This run uses the IHP SG13G2 PDK with a modified .lib file. The gates' delay, capacitance and power values were changed, so the results differ from those of the original IHP SG13G2. The other PDK files (.lef, .gds, wire RC) are unchanged.

### src/rtl/alu_result_writeback_if.sv
// ---------------------------------------------------------------------------
// alu_result_writeback_if
// Handshake bundle that carries one ALU result into the write-back sequencer.
//
//   in_valid  producer -> sequencer   result valid this cycle
//   in_ready  sequencer -> producer   sequencer can accept a result
//   alu_op    producer -> sequencer   ALUOp that produced the result
//   lower     producer -> sequencer   ALU Lower result
//   upper     producer -> sequencer   ALU Upper result
//   dst_lo    producer -> sequencer   destination register for Lower
//   dst_hi    producer -> sequencer   destination register for Upper
//
// master = ALU side (producer), slave = write-back sequencer.
// ---------------------------------------------------------------------------
interface alu_result_writeback_if #(
    parameter int DATA_W = 16,
    parameter int ADDR_W = 4
);
    logic              in_valid;
    logic              in_ready;
    logic [3:0]        alu_op;
    logic [DATA_W-1:0] lower;
    logic [DATA_W-1:0] upper;
    logic [ADDR_W-1:0] dst_lo;
    logic [ADDR_W-1:0] dst_hi;

    modport master (
        output in_valid, alu_op, lower, upper, dst_lo, dst_hi,
        input  in_ready
    );

    modport slave (
        input  in_valid, alu_op, lower, upper, dst_lo, dst_hi,
        output in_ready
    );
endinterface

### src/rtl/alu_result_writeback.sv
// ---------------------------------------------------------------------------
// alu_result_writeback
// Write-back sequencer on the ALU result side. Accepts one ALU result per
// handshake and turns it into writes on the register file's single write
// port. Divide and swap produce two results and take two consecutive write
// cycles (Lower to dst_lo, then Upper to dst_hi); every other defined op
// takes one write. Also keeps zero flags for the last Lower/Upper written.
//
// Ports:
//   clk       in   rising-edge clock
//   rst       in   asynchronous active-low reset (0 = reset)
//   res       slave modport of alu_result_writeback_if (result handshake)
//   rf_we     out  register file write enable (registered)
//   rf_waddr  out  register file write address (registered)
//   rf_wdata  out  register file write data (registered)
//   zero      out  [0] last Lower written was 0, [1] last Upper written was 0
//   op_err    out  one-cycle pulse when an undefined alu_op is accepted
// ---------------------------------------------------------------------------
module alu_result_writeback #(
    parameter int DATA_W = 16,
    parameter int ADDR_W = 4
) (
    input  logic                 clk,
    input  logic                 rst,
    alu_result_writeback_if.slave res,
    output logic                 rf_we,
    output logic [ADDR_W-1:0]    rf_waddr,
    output logic [DATA_W-1:0]    rf_wdata,
    output logic [1:0]           zero,
    output logic                 op_err
);

    typedef enum logic [1:0] {
        IDLE  = 2'd0,
        WR_LO = 2'd1,
        WR_HI = 2'd2
    } state_t;

    state_t            state;
    logic              hi_pend;
    logic [DATA_W-1:0] hold_hi;
    logic [ADDR_W-1:0] hold_addr;

    logic accept;
    logic op_single;
    logic op_double;

    // A pending Upper write owns the write port on the next edge, so the
    // producer is held off for exactly that one cycle.
    assign res.in_ready = !hi_pend;
    assign accept       = res.in_valid && !hi_pend;

    // Decode the op into single-write, double-write or undefined.
    always_comb begin
        op_single = 1'b0;
        op_double = 1'b0;
        case (res.alu_op)
            4'b0000, 4'b0001, 4'b0100,
            4'b0111, 4'b1001, 4'b1011: op_single = 1'b1;
            4'b0101, 4'b1000:          op_double = 1'b1;
            default: ;
        endcase
    end

    // Sequencer: a new accept always issues the Lower write; otherwise a
    // pending Upper write is issued; otherwise the port goes idle while
    // address and data keep their last values.
    always_ff @(posedge clk or negedge rst) begin
        if (!rst) begin
            state     <= IDLE;
            hi_pend   <= 1'b0;
            hold_hi   <= '0;
            hold_addr <= '0;
            rf_we     <= 1'b0;
            rf_waddr  <= '0;
            rf_wdata  <= '0;
            zero      <= 2'b00;
            op_err    <= 1'b0;
        end else begin
            op_err <= 1'b0;
            if (accept) begin
                if (op_single || op_double) begin
                    rf_we    <= 1'b1;
                    rf_waddr <= res.dst_lo;
                    rf_wdata <= res.lower;
                    zero[0]  <= (res.lower == '0);
                    state    <= WR_LO;
                    if (op_double) begin
                        hold_hi   <= res.upper;
                        hold_addr <= res.dst_hi;
                        hi_pend   <= 1'b1;
                    end
                end else begin
                    rf_we  <= 1'b0;
                    op_err <= 1'b1;
                    state  <= IDLE;
                end
            end else if (state == WR_LO && hi_pend) begin
                rf_we    <= 1'b1;
                rf_waddr <= hold_addr;
                rf_wdata <= hold_hi;
                zero[1]  <= (hold_hi == '0);
                hi_pend  <= 1'b0;
                state    <= WR_HI;
            end else begin
                rf_we <= 1'b0;
                state <= IDLE;
            end
        end
    end

endmodule

### src/flat_wrapper.sv
// flat-port wrapper written by rule: the top's interface ports become plain ports
module alu_result_writeback_flat 
#(
    parameter int DATA_W = 16,
    parameter int ADDR_W = 4
)
  (clk, rst, rf_we, rf_waddr, rf_wdata, zero, op_err, res_in_valid, res_alu_op, res_lower, res_upper, res_dst_lo, res_dst_hi, res_in_ready);
  alu_result_writeback_if #(.DATA_W(DATA_W), .ADDR_W(ADDR_W)) res_i ();
  input  logic clk;
  input  logic rst;
  output logic rf_we;
  output logic [ADDR_W-1:0] rf_waddr;
  output logic [DATA_W-1:0] rf_wdata;
  output logic [1:0] zero;
  output logic op_err;
  input wire logic [$bits(res_i.in_valid)-1:0] res_in_valid;
  input wire logic [$bits(res_i.alu_op)-1:0] res_alu_op;
  input wire logic [$bits(res_i.lower)-1:0] res_lower;
  input wire logic [$bits(res_i.upper)-1:0] res_upper;
  input wire logic [$bits(res_i.dst_lo)-1:0] res_dst_lo;
  input wire logic [$bits(res_i.dst_hi)-1:0] res_dst_hi;
  output wire logic [$bits(res_i.in_ready)-1:0] res_in_ready;
  assign res_i.in_valid = res_in_valid;
  assign res_i.alu_op = res_alu_op;
  assign res_i.lower = res_lower;
  assign res_i.upper = res_upper;
  assign res_i.dst_lo = res_dst_lo;
  assign res_i.dst_hi = res_dst_hi;
  assign res_in_ready = res_i.in_ready;
  alu_result_writeback #(.DATA_W(DATA_W), .ADDR_W(ADDR_W)) u_core (.clk(clk), .rst(rst), .res(res_i), .rf_we(rf_we), .rf_waddr(rf_waddr), .rf_wdata(rf_wdata), .zero(zero), .op_err(op_err));
endmodule
### config.mk
export PLATFORM = ihp-sg13g2
export DESIGN_NAME = alu_result_writeback_flat
export DESIGN_NICKNAME = d
export VERILOG_FILES = /design/src/rtl/alu_result_writeback_if.sv /design/src/rtl/alu_result_writeback.sv /design/src/flat_wrapper.sv
export SDC_FILE = /design/constraint.sdc
export NUM_CORES = 1
export LEC_CHECK = 0
export ABC_AREA = 1
export BUFFER_PORTS_ARGS = -buffer_cell sg13g2_buf_2
export CAP_MARGIN = 40
export CORE_MARGIN = 17
export CORE_UTILIZATION = 56
export CTS_CLUSTER_SIZE = 6
export DETAILED_ROUTE_END_ITERATION = 12
export HOLD_SLACK_MARGIN = 0.03
export LIB_FILES = /design/modified/sg13g2_stdcell_typ_1p20V_25C.lib
export PLACE_DENSITY = 0.85
export REMOVE_ABC_BUFFERS = 1
export SYNTH_ARGS = -nofsm -noshare
export SYNTH_HDL_FRONTEND = slang
export SYNTH_SLANG_ARGS = --single-unit
### constraint.sdc
create_clock -name clk -period 2.7 [get_ports clk]
set_input_delay 0 -clock clk [delete_from_list [all_inputs] [get_ports clk]]
set_output_delay 0 -clock clk [all_outputs]
set_load 0.05 [all_outputs]
### ihp-sg13g2_excerpts/config.mk
# From ihp-sg13g2/config.mk (excerpt)
# The design's config.mk overrides what is set with ?=.
export DONT_USE_CELLS += \
sg13g2_lgcp_1 \
sg13g2_sighold \
sg13g2_slgcp_1 \
sg13g2_dfrbp_2
export IO_PLACER_V ?= Metal2
export IO_PLACER_H ?= Metal3
export MIN_ROUTING_LAYER    ?= Metal2
export MAX_ROUTING_LAYER    ?= Metal5
### ihp-sg13g2_excerpts/tech.lef
# From ihp-sg13g2/lef/sg13g2_tech.lef (excerpt)
LAYER Metal2
  TYPE ROUTING ;
  DIRECTION VERTICAL ;
  PITCH 0.48 ;
  WIDTH 0.20 ;
END Metal2
LAYER Metal3
  TYPE ROUTING ;
  DIRECTION HORIZONTAL ;
  PITCH 0.42 ;
  WIDTH 0.20 ;
END Metal3
LAYER Metal4
  TYPE ROUTING ;
  DIRECTION VERTICAL ;
  PITCH 0.48 ;
  WIDTH 0.20 ;
END Metal4
LAYER Metal5
  TYPE ROUTING ;
  DIRECTION HORIZONTAL ;
  PITCH 0.42 ;
  WIDTH 0.20 ;
END Metal5
# From ihp-sg13g2/lef/sg13g2_stdcell.lef (excerpt)
SITE CoreSite
  CLASS CORE ;
  SIZE 0.48 BY 3.78 ;
END CoreSite
### ihp-sg13g2_excerpts/setRC.tcl
# From ihp-sg13g2/setRC.tcl (excerpt)
# Resistance in kohm and capacitance in pF, per um of wire. Final timing uses extracted values instead.
set_layer_rc -layer Metal2 -resistance 2.53519E-03 -capacitance 1.69121E-04
set_layer_rc -layer Metal3 -resistance 1.54329E-03 -capacitance 1.82832E-04
set_layer_rc -layer Metal4 -resistance 6.31424E-04 -capacitance 1.66454E-04
set_layer_rc -layer Metal5 -resistance 6.84051E-04 -capacitance 8.57431E-05
set_wire_rc -signal -resistance 2.07259E-03 -capacitance 1.73072E-04
set_wire_rc -clock -resistance 2.48603E-03 -capacitance 1.44812E-04
### ihp-sg13g2_excerpts/modified/cells.lib
/* modified .lib (not the original values) */
/* An excerpt, not the whole library; the values are the modified ones that the flow read. It holds,
   for a selection of cell families, the type with the most instances after synthesis of run 1. It
   also covers part of the worst setup path after synthesis of run 1. Some of that path's arcs have
   their delay table, with only the index points near the path's slews and loads. The other tables
   are samples, cut to their first index points. Other cells, attributes and tables are omitted. */
/* /design/modified/sg13g2_stdcell_typ_1p20V_25C.lib (modified) */
library (sg13g2_stdcell_typ_1p20V_25C) {
  delay_model : table_lookup;
  capacitive_load_unit (1,pf);
  leakage_power_unit : "1pW";
  time_unit : "1ns";
  voltage_unit : "1V";
  input_threshold_pct_fall : 50;
  input_threshold_pct_rise : 50;
  nom_voltage : 1.2;
  output_threshold_pct_fall : 50;
  output_threshold_pct_rise : 50;
  slew_lower_threshold_pct_fall : 20;
  slew_lower_threshold_pct_rise : 20;
  slew_upper_threshold_pct_fall : 80;
  slew_upper_threshold_pct_rise : 80;
  power_lut_template (POWER_7x7ds1) {
    variable_1 : input_transition_time;
    variable_2 : total_output_net_capacitance;
  }
  lu_table_template (TIMING_DELAY_7x7ds1) {
    variable_1 : input_net_transition;
    variable_2 : total_output_net_capacitance;
  }
  power_lut_template (passive_POWER_7x1ds1) {
    variable_1 : input_transition_time;
  }
  cell (sg13g2_a21oi_1) {
    area : 9.072;
    cell_leakage_power : 88.1473;
    pin (Y) {
      direction : "output";
      function : "!((A1*A2)+B1)";
      timing () {
        related_pin : "A1";
        timing_sense : negative_unate;
        timing_type : combinational;
        cell_rise (TIMING_DELAY_7x7ds1) {
          index_1 ("0.0186, 0.0966, 0.174");
          index_2 ("0.001, 0.0234");
          values ( \
            "0.055354, 0.21087", \
            "0.0857244, 0.249171", \
            "0.102349, 0.281373" \
          );
        }
      }
    }
    pin (A1) {
      direction : "input";
      capacitance : 0.00364684;
    }
    pin (A2) {
      direction : "input";
      capacitance : 0.00368988;
    }
    pin (B1) {
      direction : "input";
      capacitance : 0.00348273;
    }
  }
  cell (sg13g2_buf_1) {
    area : 7.2576;
    cell_leakage_power : 55.1585;
    pin (X) {
      direction : "output";
      function : "A";
    }
    pin (A) {
      direction : "input";
      capacitance : 0.00289714;
    }
  }
  cell (sg13g2_buf_2) {
    area : 9.072;
    pin (X) {
      direction : "output";
      function : "A";
      timing () {
        related_pin : "A";
        timing_sense : positive_unate;
        timing_type : combinational;
        cell_fall (TIMING_DELAY_7x7ds1) {
          index_1 ("0.0186, 0.0966");
          index_2 ("0.001, 0.0468");
          values ( \
            "0.111107, 0.223074", \
            "0.177138, 0.291471" \
          );
        }
      }
    }
    pin (A) {
      direction : "input";
      capacitance : 0.00335265;
    }
  }
  cell (sg13g2_dfrbpq_1) {
    area : 48.9888;
    cell_leakage_power : 321.625;
    pin (Q) {
      direction : "output";
      function : "IQ";
      timing () {
        related_pin : "CLK";
        timing_sense : non_unate;
        timing_type : rising_edge;
        cell_fall (TIMING_DELAY_7x7ds1) {
          index_1 ("0.0186, 0.0966");
          index_2 ("0.001, 0.0234, 0.039");
          values ( \
            "0.248399, 0.33668, 0.392407", \
            "0.308949, 0.397433, 0.453381" \
          );
        }
      }
    }
    pin (CLK) {
      direction : "input";
      capacitance : 0.00409913;
      internal_power () {
        rise_power (passive_POWER_7x1ds1) {
          index_1 ("0.0186, 0.0966");
          values ( \
            "0.0100526, 0.00970106" \
          );
        }
      }
    }
    pin (D) {
      direction : "input";
      capacitance : 0.00210104;
    }
    pin (RESET_B) {
      direction : "input";
      capacitance : 0.00752826;
    }
    ff (IQ,IQN) {
      clear : "RESET_B'";
      clocked_on : "CLK";
      next_state : "D";
    }
  }
  cell (sg13g2_inv_1) {
    area : 5.4432;
    cell_leakage_power : 35.9118;
    pin (Y) {
      direction : "output";
      function : "!(A)";
    }
    pin (A) {
      direction : "input";
      capacitance : 0.00389973;
    }
  }
  cell (sg13g2_inv_2) {
    area : 7.2576;
    pin (Y) {
      direction : "output";
      function : "!(A)";
      timing () {
        related_pin : "A";
        timing_sense : negative_unate;
        timing_type : combinational;
        cell_rise (TIMING_DELAY_7x7ds1) {
          index_1 ("0.0186, 0.0966, 0.174, 0.3294");
          index_2 ("0.001, 0.0468, 0.078");
          values ( \
            "0.0252133, 0.118866, 0.179844", \
            "0.0474655, 0.17867, 0.242093", \
            "0.0582704, 0.225748, 0.296782", \
            "0.0711688, 0.299043, 0.388534" \
          );
        }
      }
    }
    pin (A) {
      direction : "input";
      capacitance : 0.00771784;
    }
  }
  cell (sg13g2_mux2_1) {
    area : 18.144;
    cell_leakage_power : 128.096;
    pin (X) {
      direction : "output";
      function : "(!S*A0)+(S*A1)";
      timing () {
        related_pin : "A0";
        timing_sense : positive_unate;
        timing_type : combinational;
        cell_rise (TIMING_DELAY_7x7ds1) {
          index_1 ("0.0186, 0.0966, 0.174");
          index_2 ("0.001, 0.0234");
          values ( \
            "0.0824283, 0.156109", \
            "0.119481, 0.193509", \
            "0.144695, 0.219655" \
          );
        }
      }
      internal_power () {
        related_pin : "S";
        rise_power (POWER_7x7ds1) {
          index_1 ("0.0186, 0.0966");
          index_2 ("0.001, 0.0234");
          values ( \
            "0.00535529, 0.00557985", \
            "0.0053014, 0.00551457" \
          );
        }
      }
    }
    pin (A0) {
      direction : "input";
      capacitance : 0.00367033;
    }
    pin (A1) {
      direction : "input";
      capacitance : 0.00380769;
    }
    pin (S) {
      direction : "input";
      capacitance : 0.00666641;
    }
  }
  cell (sg13g2_nand2_1) {
    area : 7.2576;
    pin (Y) {
      direction : "output";
      function : "!(A*B)";
      timing () {
        related_pin : "A";
        timing_sense : negative_unate;
        timing_type : combinational;
        cell_rise (TIMING_DELAY_7x7ds1) {
          index_1 ("0.0186, 0.0966");
          index_2 ("0.001, 0.0234");
          values ( \
            "0.0279431, 0.106838", \
            "0.0537579, 0.159301" \
          );
        }
      }
    }
    pin (A) {
      direction : "input";
      capacitance : 0.00346312;
    }
    pin (B) {
      direction : "input";
      capacitance : 0.00357374;
    }
  }
  cell (sg13g2_nand2_2) {
    area : 10.8864;
    pin (Y) {
      direction : "output";
      function : "!(A*B)";
      timing () {
        related_pin : "A";
        timing_sense : negative_unate;
        timing_type : combinational;
        cell_fall (TIMING_DELAY_7x7ds1) {
          index_1 ("0.0966, 0.174, 0.3294");
          index_2 ("0.001, 0.0468");
          values ( \
            "0.059857, 0.208959", \
            "0.0743651, 0.253187", \
            "0.0938927, 0.322773" \
          );
        }
      }
    }
    pin (A) {
      direction : "input";
      capacitance : 0.00670994;
    }
    pin (B) {
      direction : "input";
      capacitance : 0.00685576;
    }
  }
  cell (sg13g2_nand2b_1) {
    area : 9.072;
    cell_leakage_power : 81.0293;
    pin (Y) {
      direction : "output";
      function : "!(!A_N*B)";
      timing () {
        related_pin : "B";
        timing_sense : negative_unate;
        timing_type : combinational;
        cell_fall (TIMING_DELAY_7x7ds1) {
          index_1 ("0.0186, 0.0966, 0.174");
          index_2 ("0.001, 0.0234, 0.039");
          values ( \
            "0.0465621, 0.162982, 0.241648", \
            "0.075238, 0.206598, 0.286402", \
            "0.0927739, 0.244562, 0.328342" \
          );
        }
      }
      internal_power () {
        related_pin : "B";
        rise_power (POWER_7x7ds1) {
          index_1 ("0.0186, 0.0966");
          index_2 ("0.001, 0.0234, 0.039");
          values ( \
            "0.00142596, 0.00153282, 0.00151454", \
            "0.00132498, 0.00144076, 0.00145762" \
          );
        }
      }
    }
    pin (A_N) {
      direction : "input";
      capacitance : 0.00269062;
    }
    pin (B) {
      direction : "input";
      capacitance : 0.00363044;
    }
  }
  cell (sg13g2_nor2_1) {
    area : 7.2576;
    cell_leakage_power : 45.6079;
    pin (Y) {
      direction : "output";
      function : "!(A+B)";
      timing () {
        related_pin : "A";
        timing_sense : negative_unate;
        timing_type : combinational;
        cell_rise (TIMING_DELAY_7x7ds1) {
          index_1 ("0.0186, 0.0966, 0.174");
          index_2 ("0.001, 0.0234");
          values ( \
            "0.0742478, 0.306063", \
            "0.116131, 0.361151", \
            "0.138888, 0.409217" \
          );
        }
      }
    }
    pin (A) {
      direction : "input";
      capacitance : 0.00364882;
    }
    pin (B) {
      direction : "input";
      capacitance : 0.00350287;
    }
  }
  cell (sg13g2_o21ai_1) {
    area : 9.072;
    cell_leakage_power : 51.9224;
    pin (Y) {
      direction : "output";
      function : "!((A1+A2)*B1)";
      timing () {
        related_pin : "A1";
        timing_sense : negative_unate;
        timing_type : combinational;
        cell_rise (TIMING_DELAY_7x7ds1) {
          index_1 ("0.0186, 0.0966, 0.174");
          index_2 ("0.001, 0.0234, 0.039");
          values ( \
            "0.0855571, 0.286243, 0.42366", \
            "0.122046, 0.327721, 0.4655", \
            "0.145772, 0.363219, 0.501503" \
          );
        }
      }
    }
    pin (A1) {
      direction : "input";
      capacitance : 0.00380985;
    }
    pin (A2) {
      direction : "input";
      capacitance : 0.00377488;
    }
    pin (B1) {
      direction : "input";
      capacitance : 0.00362688;
    }
  }
}
# results with the modified .lib
After elaboration in Yosys (flattened, before gate mapping). Cells that the tools add are included.

Add/sub/neg operators: 0. Multipliers: 0. Div/mod/pow operators: 0. Magnitude comparators: 0. Eq/ne operators: 10. Shifts and indexed selects: 0. Muxes and demuxes: 20. Bitwise gates (word level): 1. Reduce and logical (&&, ||, !) cells: 15.

Operators with widths (number): 16-bit two-way mux (3); 16-bit logical NOT (2); 4-bit by 3-bit equality test with 1-bit output (second input constant) (3); 4-bit equality test (second input constant) (3); 1-bit two-way mux (12); 4-bit two-way mux (3); 2-bit AND reduction (3); 3-bit AND reduction (2); 6-bit OR reduction (1); 4-bit by 1-bit equality test with 1-bit output (second input constant) (1); 4-bit logical NOT (1); 2-bit two-way mux (2); 2-bit != test (second input constant) (2); 2-bit by 1-bit equality test with 1-bit output (second input constant) (1); 1-bit logical AND (2); 2-bit nonzero test (1); 2-bit OR reduction (1); 1-bit logical NOT (1); 1-bit logical OR (1); 1-bit inverter (1).

Bits in registers: 47. Latch bits: 0. Memory bits (writable): 0. Memory bits (read-only): 0. Input port bits: 47. Output and inout bits: 25. Logic and storage cells: 56. Memories: 0.

Depth between registers and ports, before layout. Gate-level depths: netlist of run 1.

Word-level depth: 6. Gate-level depth with buffers: 9. Mapped depth without buffers: 7.

Worst setup path after synthesis of run 1. Ideal clock, no wire load.

Kind: register to register. From: register u_core.hi_pend. To: register u_core.rf_wdata[10]. Setup time: 0.203 ns. Arrival: 1.435 ns. Required time: 2.497 ns. Path slack: 1.062 ns. Cell stages (with the launch flop): 10. Buffers on the path: 2. Clock period less this slack: 1.638 ns. Cell sequence: dfrbpq_1 -> inv_2 -> nand2_2 -> inv_2 -> nand3_1 -> buf_2 -> nand2_2 -> buf_8 -> nand2b_1 -> nand2_1.

Cells in the longest elaborated chain, start to end: 4. Elaborated cells on any way between the ends: 7. Classes of those cells: 1 x eq/ne; 1 x mux; 5 x reduce/logical.

RTL lines: start: declaration (line alu_result_writeback.sv:40) `logic hi_pend;`; start signal: assignment (line alu_result_writeback.sv:71) `hi_pend <= 1'b0;`; start signal: assignment (line alu_result_writeback.sv:91) `hi_pend <= 1'b1;`; start signal: assignment (line alu_result_writeback.sv:103) `hi_pend <= 1'b0;`; 1-bit logical NOT *; net res_in_ready (line flat_wrapper.sv:22) `output wire logic [$bits(res_i.in_ready)-1:0] res_in_ready;`; 1-bit logical AND * (line alu_result_writeback.sv:51) `assign accept = res.in_valid && !hi_pend;`; 2-bit != test (no line) / 2-bit nonzero test (equally long branches); 2-bit AND reduction (no line); end signal: assignment (line alu_result_writeback.sv:85) `rf_wdata <= res.lower;`; end signal: assignment (line alu_result_writeback.sv:101) `rf_wdata <= hold_hi;`; end: declaration (line alu_result_writeback.sv:28) `output logic [DATA_W-1:0] rf_wdata,`.

Mark *: on every way through the listed nets, which the timed path passes. The rest lies on a longest branch. A chain may end at the register's enable or synchronous reset.

Worst setup path after layout of run 1.
From: input res_alu_op[1]. To: register u_core.op_err.

Cells in the longest elaborated chain, start to end: 6. Elaborated cells on any way between the ends: 15. Classes of those cells: 7 x eq/ne; 4 x mux; 4 x reduce/logical.

RTL lines: start: declaration (line flat_wrapper.sv:17) `input wire logic [$bits(res_i.alu_op)-1:0] res_alu_op;`; 4-bit by 1-bit equality test with 1-bit output, or another cell as far along (line alu_result_writeback.sv:57) `case (res.alu_op)`; 6-bit OR reduction / 2-bit OR reduction (equally long branches) (line alu_result_writeback.sv:57); 1-bit two-way mux (line alu_result_writeback.sv:57); 1-bit logical OR * (line alu_result_writeback.sv:82) `if (op_single || op_double) begin`; 1-bit two-way mux * (line alu_result_writeback.sv:82); 1-bit two-way mux * (line alu_result_writeback.sv:81) `if (accept) begin`; end signal: assignment (line alu_result_writeback.sv:78) `op_err <= 1'b0;`; end signal: assignment (line alu_result_writeback.sv:80) `op_err <= 1'b0;`; end signal: assignment (line alu_result_writeback.sv:95) `op_err <= 1'b1;`; end: declaration (line alu_result_writeback.sv:30) `output logic op_err`.

Every way passes the cells marked *; elsewhere a longest branch is shown, timed or not.

The excerpt's cells in the synthesized netlist of run 1.
Instances and area: dfrbpq_1 (number 47, total area 2302.5 µm²); nand2b_1 (number 40, total area 362.9 µm²); nand2_1 (number 35, total area 254.0 µm²); o21ai_1 (number 22, total area 199.6 µm²); mux2_1 (number 20, total area 362.9 µm²); nor2_1 (number 20, total area 145.2 µm²); buf_1 (number 7, total area 50.8 µm²); a21oi_1 (number 3, total area 27.2 µm²); inv_1 (number 3, total area 16.3 µm²); nand2_2 (number 2, total area 21.8 µm²); buf_2 (number 2, total area 18.1 µm²); inv_2 (number 2, total area 14.5 µm²); types not in the excerpt (4) (number 30, total area 321.1 µm²); total (number 233, total area 4096.9 µm²).

Worst setup path after synthesis of run 1, arc by arc. Ideal clock, no wire load.

Kind: register to register. Launch clock arrival: 0.0000 ns.

Arc by arc: dfrbpq_1 (timing arc CLK -> Q, transitions rise -> fall, slew at the input 0.0000 ns, fanout 2, load capacitance 0.0110 pF, arc delay 0.2734 ns, arrival at the output 0.2734 ns); inv_2 (timing arc A -> Y, transitions fall -> rise, slew at the input 0.0696 ns, fanout 3, load capacitance 0.0606 pF, arc delay 0.1856 ns, arrival at the output 0.4590 ns); nand2_2 (timing arc A -> Y, transitions rise -> fall, slew at the input 0.1866 ns, fanout 6, load capacitance 0.0225 pF, arc delay 0.1618 ns, arrival at the output 0.6208 ns); inv_2 (timing arc A -> Y, transitions fall -> rise, slew at the input 0.1274 ns, fanout 2, load capacitance 0.0075 pF, arc delay 0.0724 ns, arrival at the output 0.6932 ns); nand3_1 (timing arc B -> Y, transitions rise -> fall, slew at the input 0.0586 ns, fanout 1, load capacitance 0.0033 pF, arc delay 0.0996 ns, arrival at the output 0.7928 ns); buf_2 (timing arc A -> X, transitions fall -> fall, slew at the input 0.0729 ns, fanout 6, load capacitance 0.0247 pF, arc delay 0.2158 ns, arrival at the output 1.0086 ns); nand2_2 (timing arc A -> Y, transitions fall -> rise, slew at the input 0.0931 ns, fanout 3, load capacitance 0.0261 pF, arc delay 0.1070 ns, arrival at the output 1.1156 ns); buf_8 (timing arc A -> X, transitions rise -> rise, slew at the input 0.1023 ns, fanout 10, load capacitance 0.0377 pF, arc delay 0.2004 ns, arrival at the output 1.3160 ns); nand2b_1 (timing arc B -> Y, transitions rise -> fall, slew at the input 0.0648 ns, fanout 1, load capacitance 0.0034 pF, arc delay 0.0771 ns, arrival at the output 1.3931 ns); nand2_1 (timing arc A -> Y, transitions fall -> rise, slew at the input 0.0484 ns, fanout 1, load capacitance 0.0021 pF, arc delay 0.0421 ns, arrival at the output 1.4352 ns).

Arrival: 1.4352 ns. Required time: 2.4971 ns. Path slack: 1.0618 ns.

# results with the modified .lib
==> impl.org, run 1 <==
** Status
- Result of the run :: complete, no violations

** Clock tree
- Number of gates resized after CTS :: 0
- The number of hold buffers added after CTS was 44.
- The root buffer cell chosen for the clock tree is sg13g2_buf_4.
- Counting along the longest clock path gives a buffer depth of 2.
- Num CTS Buffers :: 9
- Sink Count :: 47
- TritonCTS built the clock tree.
- Clock latency on the worst-skew pair :: 0.49 ns
- After clock tree synthesis, the setup repair step added 0 buffers.
- Clock-pin slew on the worst setup and hold paths :: 0.09 ns
- CTS built an H-tree with a depth of 3.

** Global route
- Global routing used approximately 8.6% of the available tracks across all layers.
- Via count of the first global-routing pass :: 2035
- The initial antenna violation count is 0.
- Entering global routing, the biggest net connects 9 pins.
- The first global-routing pass estimated 13400 um of wire.
- For this run the aggregate overflow at the end of global routing stands at 0.

** Power
- The worst-case IR drop observed on VDD is 2.01 mV.
- Summed over all cells, the static leakage comes to 79.5 nW.
- After layout, the design draws a total of about 1.2 mW.
- Total power density per cell area :: 206 nW/um^2

** Detailed routing
- Per-cell routed wire length :: between 20 and 25 um
- Post-detailed-route via-to-cell ratio :: around 5.5
- Iteration-0 DRC Markers :: 133
- The first TritonRoute pass finished after 4 iterations.
- Remaining antenna violation count after routing :: 0
- The routed layout has 2039 vias.
- Final wirelength :: 8470 um
- In the routed design, unresolved DRC markers number 0.

** Synthesis
- Post-synthesis area per instance :: roughly 18 sq um
- Summing every instance area after synthesis gives 4100 sq um.
- In this run, synthesis produced a sequential element count of 47.
- Total of warnings raised by yosys :: 1
- In the synthesized netlist, the number of instances is about 230.
- Summing the sequential cell areas from Yosys gives 56.2% of the chip area.
- In this run, distinct cell masters in the synthesized netlist total 16.

** Placement
- The wire-length estimate of the detail-placed layout is approximately 6000 um.
- The congestion estimate from routability-driven global placement came to between 0.4 and 0.5.
- Total of buffers placed on input and output ports :: 71

** STA
- For the finished layout, the period the worst path requires is around 2.3 ns.
- Final setup fails :: 0
- Slew Limit Headroom :: 75.1%
- Unrepaired setup endpoints after global routing :: no
- The number of slew-limit violations in the final report was 0.
- At the pin with the least slew margin, the transition time is 0.623 ns.
- Timing would allow up to 0.427 GHz.
- The clock arrives with 0.00754 ns of skew.
- The max-fanout violation count is 0.
- Final worst-path cycle share :: between 80% and 90%
- The number of hold violations in the final report came to 0.

** Cells and area
- Ant. Diodes :: 0
- In the final layout, the share of cells above drive strength 1 is 23.3%.
- The multi-input combinational cells in the finished layout cover a total of about 1600 sq um.
- The final layout contains approximately 420 nets.
- Summing all flip-flop and latch instances after layout gives 2300 sq um.
- Layout Utilization :: 79.6%
- Layout area overhead :: 37.2%
- Number of filler instances in the final layout :: 265

** Critical path
- The worst setup path is captured at a flip-flop.
- The worst setup path is of the input pin to flip-flop kind.
- Data arrives at the worst endpoint at 2.63 ns.
- The worst setup path is launched from an input pin.
- Data on the critical path is required at its endpoint by 2.99 ns.
- Along the worst path, the maximum fanout reaches 2.
- The worst register-to-register path has a setup slack of 0.47 ns.

** Floorplan
- Die X-Extent :: 120 um
- Pin placement for this block handled 72 I/O pins.
- Core region area :: 7070 sq um
- After floorplanning, the core was divided into 22 placement rows.
- Die Area :: between 10000 and 15000 sq um
- The flow inserted 0 tap cells.
- The initial utilization of the core area, before any placement, comes to 58.0%.
- Vertical extent of the die :: 120 um

** Min path
- Hold Crit Class :: input pin to flip-flop

** Flow run
- Max-cap violations :: 0
[cells by family (layout without fill, tap and decap cells)]
kind of cell    count (synthesis)  count (layout)  share of synthesized area [%]
compound gates                 25              25                           5.54
buf+inv                        19             155                           4.65
flops                          47              47                           56.2
mux                            20              20                           8.86
simple gates                  122             122                           24.8
[synth_stat cells]
master           count  share of area [%]
sg13g2_o21ai_1      22                4.9
sg13g2_nand2b_1     40                8.9
sg13g2_mux2_1       20                8.9
sg13g2_buf_2         2               0.44
sg13g2_buf_4         3                1.1
sg13g2_dfrbpq_1     47                 56
sg13g2_nand3b_1      1               0.31
sg13g2_inv_1         3               0.40
sg13g2_buf_1         7                1.2
sg13g2_inv_2         2               0.35
sg13g2_nand2_2       2               0.53
sg13g2_nor2_1       20                3.5
sg13g2_buf_8         2                1.2
sg13g2_nand3_1      24                5.3
sg13g2_a21oi_1       3               0.66
sg13g2_nand2_1      35                6.2
[layer usage]
metal | global-route usage, % | wire length [um]
Metal4 | 0.201 | 351
Metal3 | 11.7 | 3350
Metal5 | 0 | 0
Metal2 | 23.9 | 4760
[layout make-up]
cell class / instances / area share (%)
timing repair buffer: 140 / 27.5
clock inverter: 1 / 0.0968
clock buffer: 9 / 2.32
inverter: 5 / 0.549
sequential: 47 / 41.0
multi-input combinational: 167 / 28.5
[placed cells by master, fill, tap and decap left out]
cell and instances:
sg13g2_dfrbpq_1 47, sg13g2_nand2b_1 40, sg13g2_nand3_1 24, sg13g2_inv_1 4, sg13g2_dlygate4sd3_1 44, sg13g2_inv_2 2, sg13g2_a21oi_1 3, sg13g2_buf_4 9
sg13g2_nor2_1 20, sg13g2_nand2_2 2, sg13g2_mux2_1 20, sg13g2_o21ai_1 22, sg13g2_buf_1 23, sg13g2_nand3b_1 1, sg13g2_buf_2 73, sg13g2_nand2_1 35
[per-stage QoR]
step	area [sq um]	setup TNS, ns	hold slack [ns]	std cells	setup WS (ns)
detailed placement	4770	0	0.285	315	0.600
global route	5620	0	0.153	369	0.287
finish	5620	0	0.132	369	0.358
floorplan	3940	-4.10	0.156	219	-0.111
global placement	4770	0	0.285	315	0.654
CTS	5620	0	0.112	369	0.470
[worst paths after layout]
path                                      from                  end  cells after the start
setup / recovery                 res_alu_op[1]        u_core.op_err                      6
hold / removal                    res_in_valid  u_core.rf_wdata[14]                      5
setup reg to reg                u_core.hi_pend   u_core.rf_wdata[0]                      9
hold reg to reg            u_core.hold_addr[3]  u_core.hold_addr[3]                      1
max in group asynchronous                  rst  u_core.rf_wdata[14]                      4
min in group asynchronous                  rst   u_core.rf_wdata[5]                      2
[worst max-delay path: stages]
cell                  delay, ns
sg13g2_dlygate4sd3_1       0.65
sg13g2_buf_2               0.19
sg13g2_nand3_1             0.15
sg13g2_dlygate4sd3_1       0.78
sg13g2_a21oi_1             0.12
sg13g2_dlygate4sd3_1       0.74
[state kept, by name (all words and copies together), names as in the netlist]
name              cells
u_core.rf_wdata      16
u_core.rf_waddr       4
u_core.rf_we          1
u_core.zero           2
u_core.hi_pend        1
u_core.hold_hi       16
u_core.state          2
u_core.hold_addr      4
u_core.op_err         1
[power by group]
group / switching [mW] / internal [mW]
combinational: 0.0322 / 0.0316
clock: 0.181 / 0.0721
sequential: 0 / 0.838
total: 0.214 / 0.942
No activity file was read; power rests on OpenSTA's default activity.
==> run 2: changes to the inputs <==
--- a/config.mk
+++ b/config.mk
@@ -9,12 +9,13 @@
 export BUFFER_PORTS_ARGS = -buffer_cell sg13g2_buf_2
 export CAP_MARGIN = 40
 export CORE_MARGIN = 17
-export CORE_UTILIZATION = 56
+export CORE_UTILIZATION = 58
+export CTS_BUF_LIST = sg13g2_buf_4
 export CTS_CLUSTER_SIZE = 6
 export DETAILED_ROUTE_END_ITERATION = 12
 export HOLD_SLACK_MARGIN = 0.03
 export LIB_FILES = /design/modified/sg13g2_stdcell_typ_1p20V_25C.lib
-export PLACE_DENSITY = 0.85
+export PLACE_DENSITY = 0.87
 export REMOVE_ABC_BUFFERS = 1
 export SYNTH_ARGS = -nofsm -noshare
 export SYNTH_HDL_FRONTEND = slang
# results with the modified .lib
==> impl.org, run 2 (synthesis results as in run 1) <==
** Status
- The flow ran to the end, and the final reports show no timing, DRC or antenna violations.

** Detailed routing
- The post-detailed-route via-to-cell ratio came to 5.66 (+2.4%).
- Per-cell routed wire length :: 24.3 um (+6.0%)
- Drt pass-1 iters :: 5 (+1)
- The number of nets still failing antenna checks after routing was 0 (unchanged).
- The final routed wirelength across all metal layers came to 9050 um (+6.9%).
- Iteration-0 DRC Markers :: 159 (+20%)
- The detailed-route DRC error count came to 0 (unchanged).
- The total length of routed Metal3 wires came to 3150 um (-6.1%).
- The via count of the routed design was 2104 (+3.2%).
- Metal4 routed WL :: 503 um (+43%)
- The sum of routed wire segments on Metal2 is 5400 um (+13%).

** Flow run
- Max-cap violations :: 0 (unchanged)

** Placement
- Placed cell area :: 4790 sq um (+0.42%)
- The global placer's final weighted congestion was 0.504 (+3.8%).
- The total placed cells including tap cells came to 318 (+0.95%).
- Total of buffers placed on input and output ports :: 71 (unchanged)
- The post-detailed-placement half-perimeter wirelength was 6230 um (+2.1%).

** Floorplan
- The number of ports placed on the die boundary came to 72 (unchanged).
- Core region area :: 6630 sq um (-6.2%)
- The chip height was 118 um (-1.2%).
- The chip width is 118 um (-1.2%).
- Tapcells inserted :: 0 (unchanged)
- The site row count was 21 (-4.5%).
- Initial core utilization :: 61.8% (+3.8 points)
- The die area was 13900 sq um (-2.5%).

** STA
- The normalized max-slew margin is 79.7% (+4.5 points).
- The number of slew-limit violations in the final report is 0 (unchanged).
- Final period demand of the worst path :: 2.28 ns (-0.0612 ns)
- The post-route clock skew was 0.0138 ns (+0.00626 ns).
- Max Fclk :: 0.438 GHz (+2.7%)
- Final setup fails :: 0 (unchanged)
- Number of failing hold endpoints at the final stage :: 0 (unchanged)
- Setup repair after global routing left no endpoint under its margin.
- Max-fanout violation count :: 0 (unchanged)
- The transition time of the tightest slew-check pin was 0.510 ns (-0.113 ns).
- The final period utilization is 84.5% (-2.3 points).
- Hold slack :: 0.0794 ns (-0.0531 ns)

** Critical path
- The longest individual stage delay on the worst path was 0.82 ns (+0.04 ns).
- The required time of the critical path was 3.01 ns (+0.02 ns).
- Start point of the critical path :: res_alu_op[1]
- Critical Path, Cell by Cell :: dlygate4sd3_1 > buf_2 > nand3_1 > dlygate4sd3_1 > a21oi_1 > dlygate4sd3_1
- The worst setup path is captured at a flip-flop.
- Worst reg2reg startpoint :: u_core.hi_pend
- Register-to-Register Setup Slack :: 0.62 ns (+0.15 ns)
- The top fanout value on the critical path was 2 (unchanged).
- CP most frequent cell :: sg13g2_dlygate4sd3_1
- Critical Path Sink :: u_core.op_err
- Worst path slowest cell :: sg13g2_dlygate4sd3_1
- Critical path class :: input pin to flip-flop
- The critical path arrival is 2.59 ns (-0.04 ns).
- Worst r2r path cells :: 8 (-1)
- Startpoint Class :: input pin
- FF-to-FF End :: u_core.rf_wdata[0]

** Cells and area
- The top cell types in the final layout, fill and taps aside, are sg13g2_buf_2, sg13g2_dfrbpq_1, sg13g2_dlygate4sd3_1, sg13g2_nand2b_1, sg13g2_nand2_1.
- In the final layout, the registers with the most flip-flops are u_core.hold_hi (16), u_core.rf_wdata (16).
- The final cell count without fillers came to 372 (+0.81%).
- The final core utilization was 85.1% (+5.5 points).
- The final-stage net count was 420 (+0.72%).
- The final antenna diode count was 0 (unchanged).
- The area of all placed cells without fillers came to 5640 sq um (+0.36%).
- The ratio of cells with drive above 1 in the final layout is 22.8% (-0.46 points).
- Layout area overhead :: 37.7%
- Most common cell after layout, fill and taps aside :: sg13g2_buf_2

** Global route
- The total track usage was 9.34% (+0.77 points).
- The pin count of the biggest net entering global routing came to 9 (unchanged).
- The global-route wire length before repair came to 14100 um (+5.3%).
- The number of global-route vias before repair is 2057 (+1.1%).
- The initial antenna violation count was 0 (unchanged).
- The global route total overflow came to 0 (unchanged).

** Clock tree
- The maximum count of clock buffers along a single path came to 2 (unchanged).
- Deepest level of the CTS H-tree :: 3 (unchanged)
- Root buffer cell :: sg13g2_buf_4
- The clock latency at the later pin of the worst-skew pair is 0.51 ns (+0.02 ns).
- Clock tree from TritonCTS :: built
- Sink Count :: 47 (unchanged)
- Number of gates resized after CTS :: 0 (unchanged)
- The CTS buffer count came to 9 (unchanged).
- Clock-pin slew on the worst setup and hold paths :: 0.10 ns (about the same)

** Power
- The maximum vdd drop came to 2.27 mV (+13%).
- Cell leakage power :: 64.6 nW (-19%)
- Overall power after layout :: 1.16 mW (+0.73%)
- Total power density per cell area :: 206 nW/um^2 (+0.38%)

** Min path
- Hold Crit Class :: input pin to flip-flop
==> run 2: power by group <==
part,internal (mW),switching (mW)
Clock,0.0723,0.189
Combinational,0.0317,0.0336
Sequential,0.838,0
Total,0.942,0.222
==> run 2: metal layers <==
metal   share of wire (%)  up-vias  GRT usage [%]
Metal1                  -     1081              -
Metal2                 60      931           28.3
Metal3                 35       92           11.2
Metal4                5.6        0          0.170
Metal5                  0        -              0
==> run 2: cell type report <==
cell class | instances | area (sq um)
sequential | 47 | 2300
multi-input combinational | 167 | 1600
timing repair buffer | 143 | 1570
fill | 222 | 989
clock buffer | 9 | 131
inverter | 5 | 30.8
clock inverter | 1 | 5.44
==> run 2: critical path, delay by kind of cell <==
kind,cells,cell delay (ns)
buffers and inverters,4,2.32
AOI/OAI and AO/OA,1,0.09
and+or+nand+nor,1,0.18
==> run 2: how the worst min path moves through the flow <==
stage	from	endpoint	slack, ns	cells past startpoint
floorplan	rst	u_core.hi_pend	0.16	0
global placement	res_upper[8]	u_core.hold_hi[8]	0.28	2
detailed placement	res_upper[4]	u_core.hold_hi[4]	0.29	2
CTS	res_in_valid	u_core.rf_wdata[6]	0.08	5
global route	res_in_valid	u_core.rf_wdata[6]	0.06	5
finish	res_alu_op[0]	u_core.hold_hi[6]	0.08	4
==> run 2: timing repair <==
item,in CTS,in global routing
endpoints found under the hold margin,43,0
hold buffers,44,0
setup buffers,0,0
==> run 2: stage by stage <==
stage | worst slack (ns) | TNS (ns)
floorplan | -0.111 | -4.10
global placement | 0.922 | 0
detailed placement | 0.726 | 0
CTS | 0.459 | 0
global route | 0.375 | 0
finish | 0.419 | 0
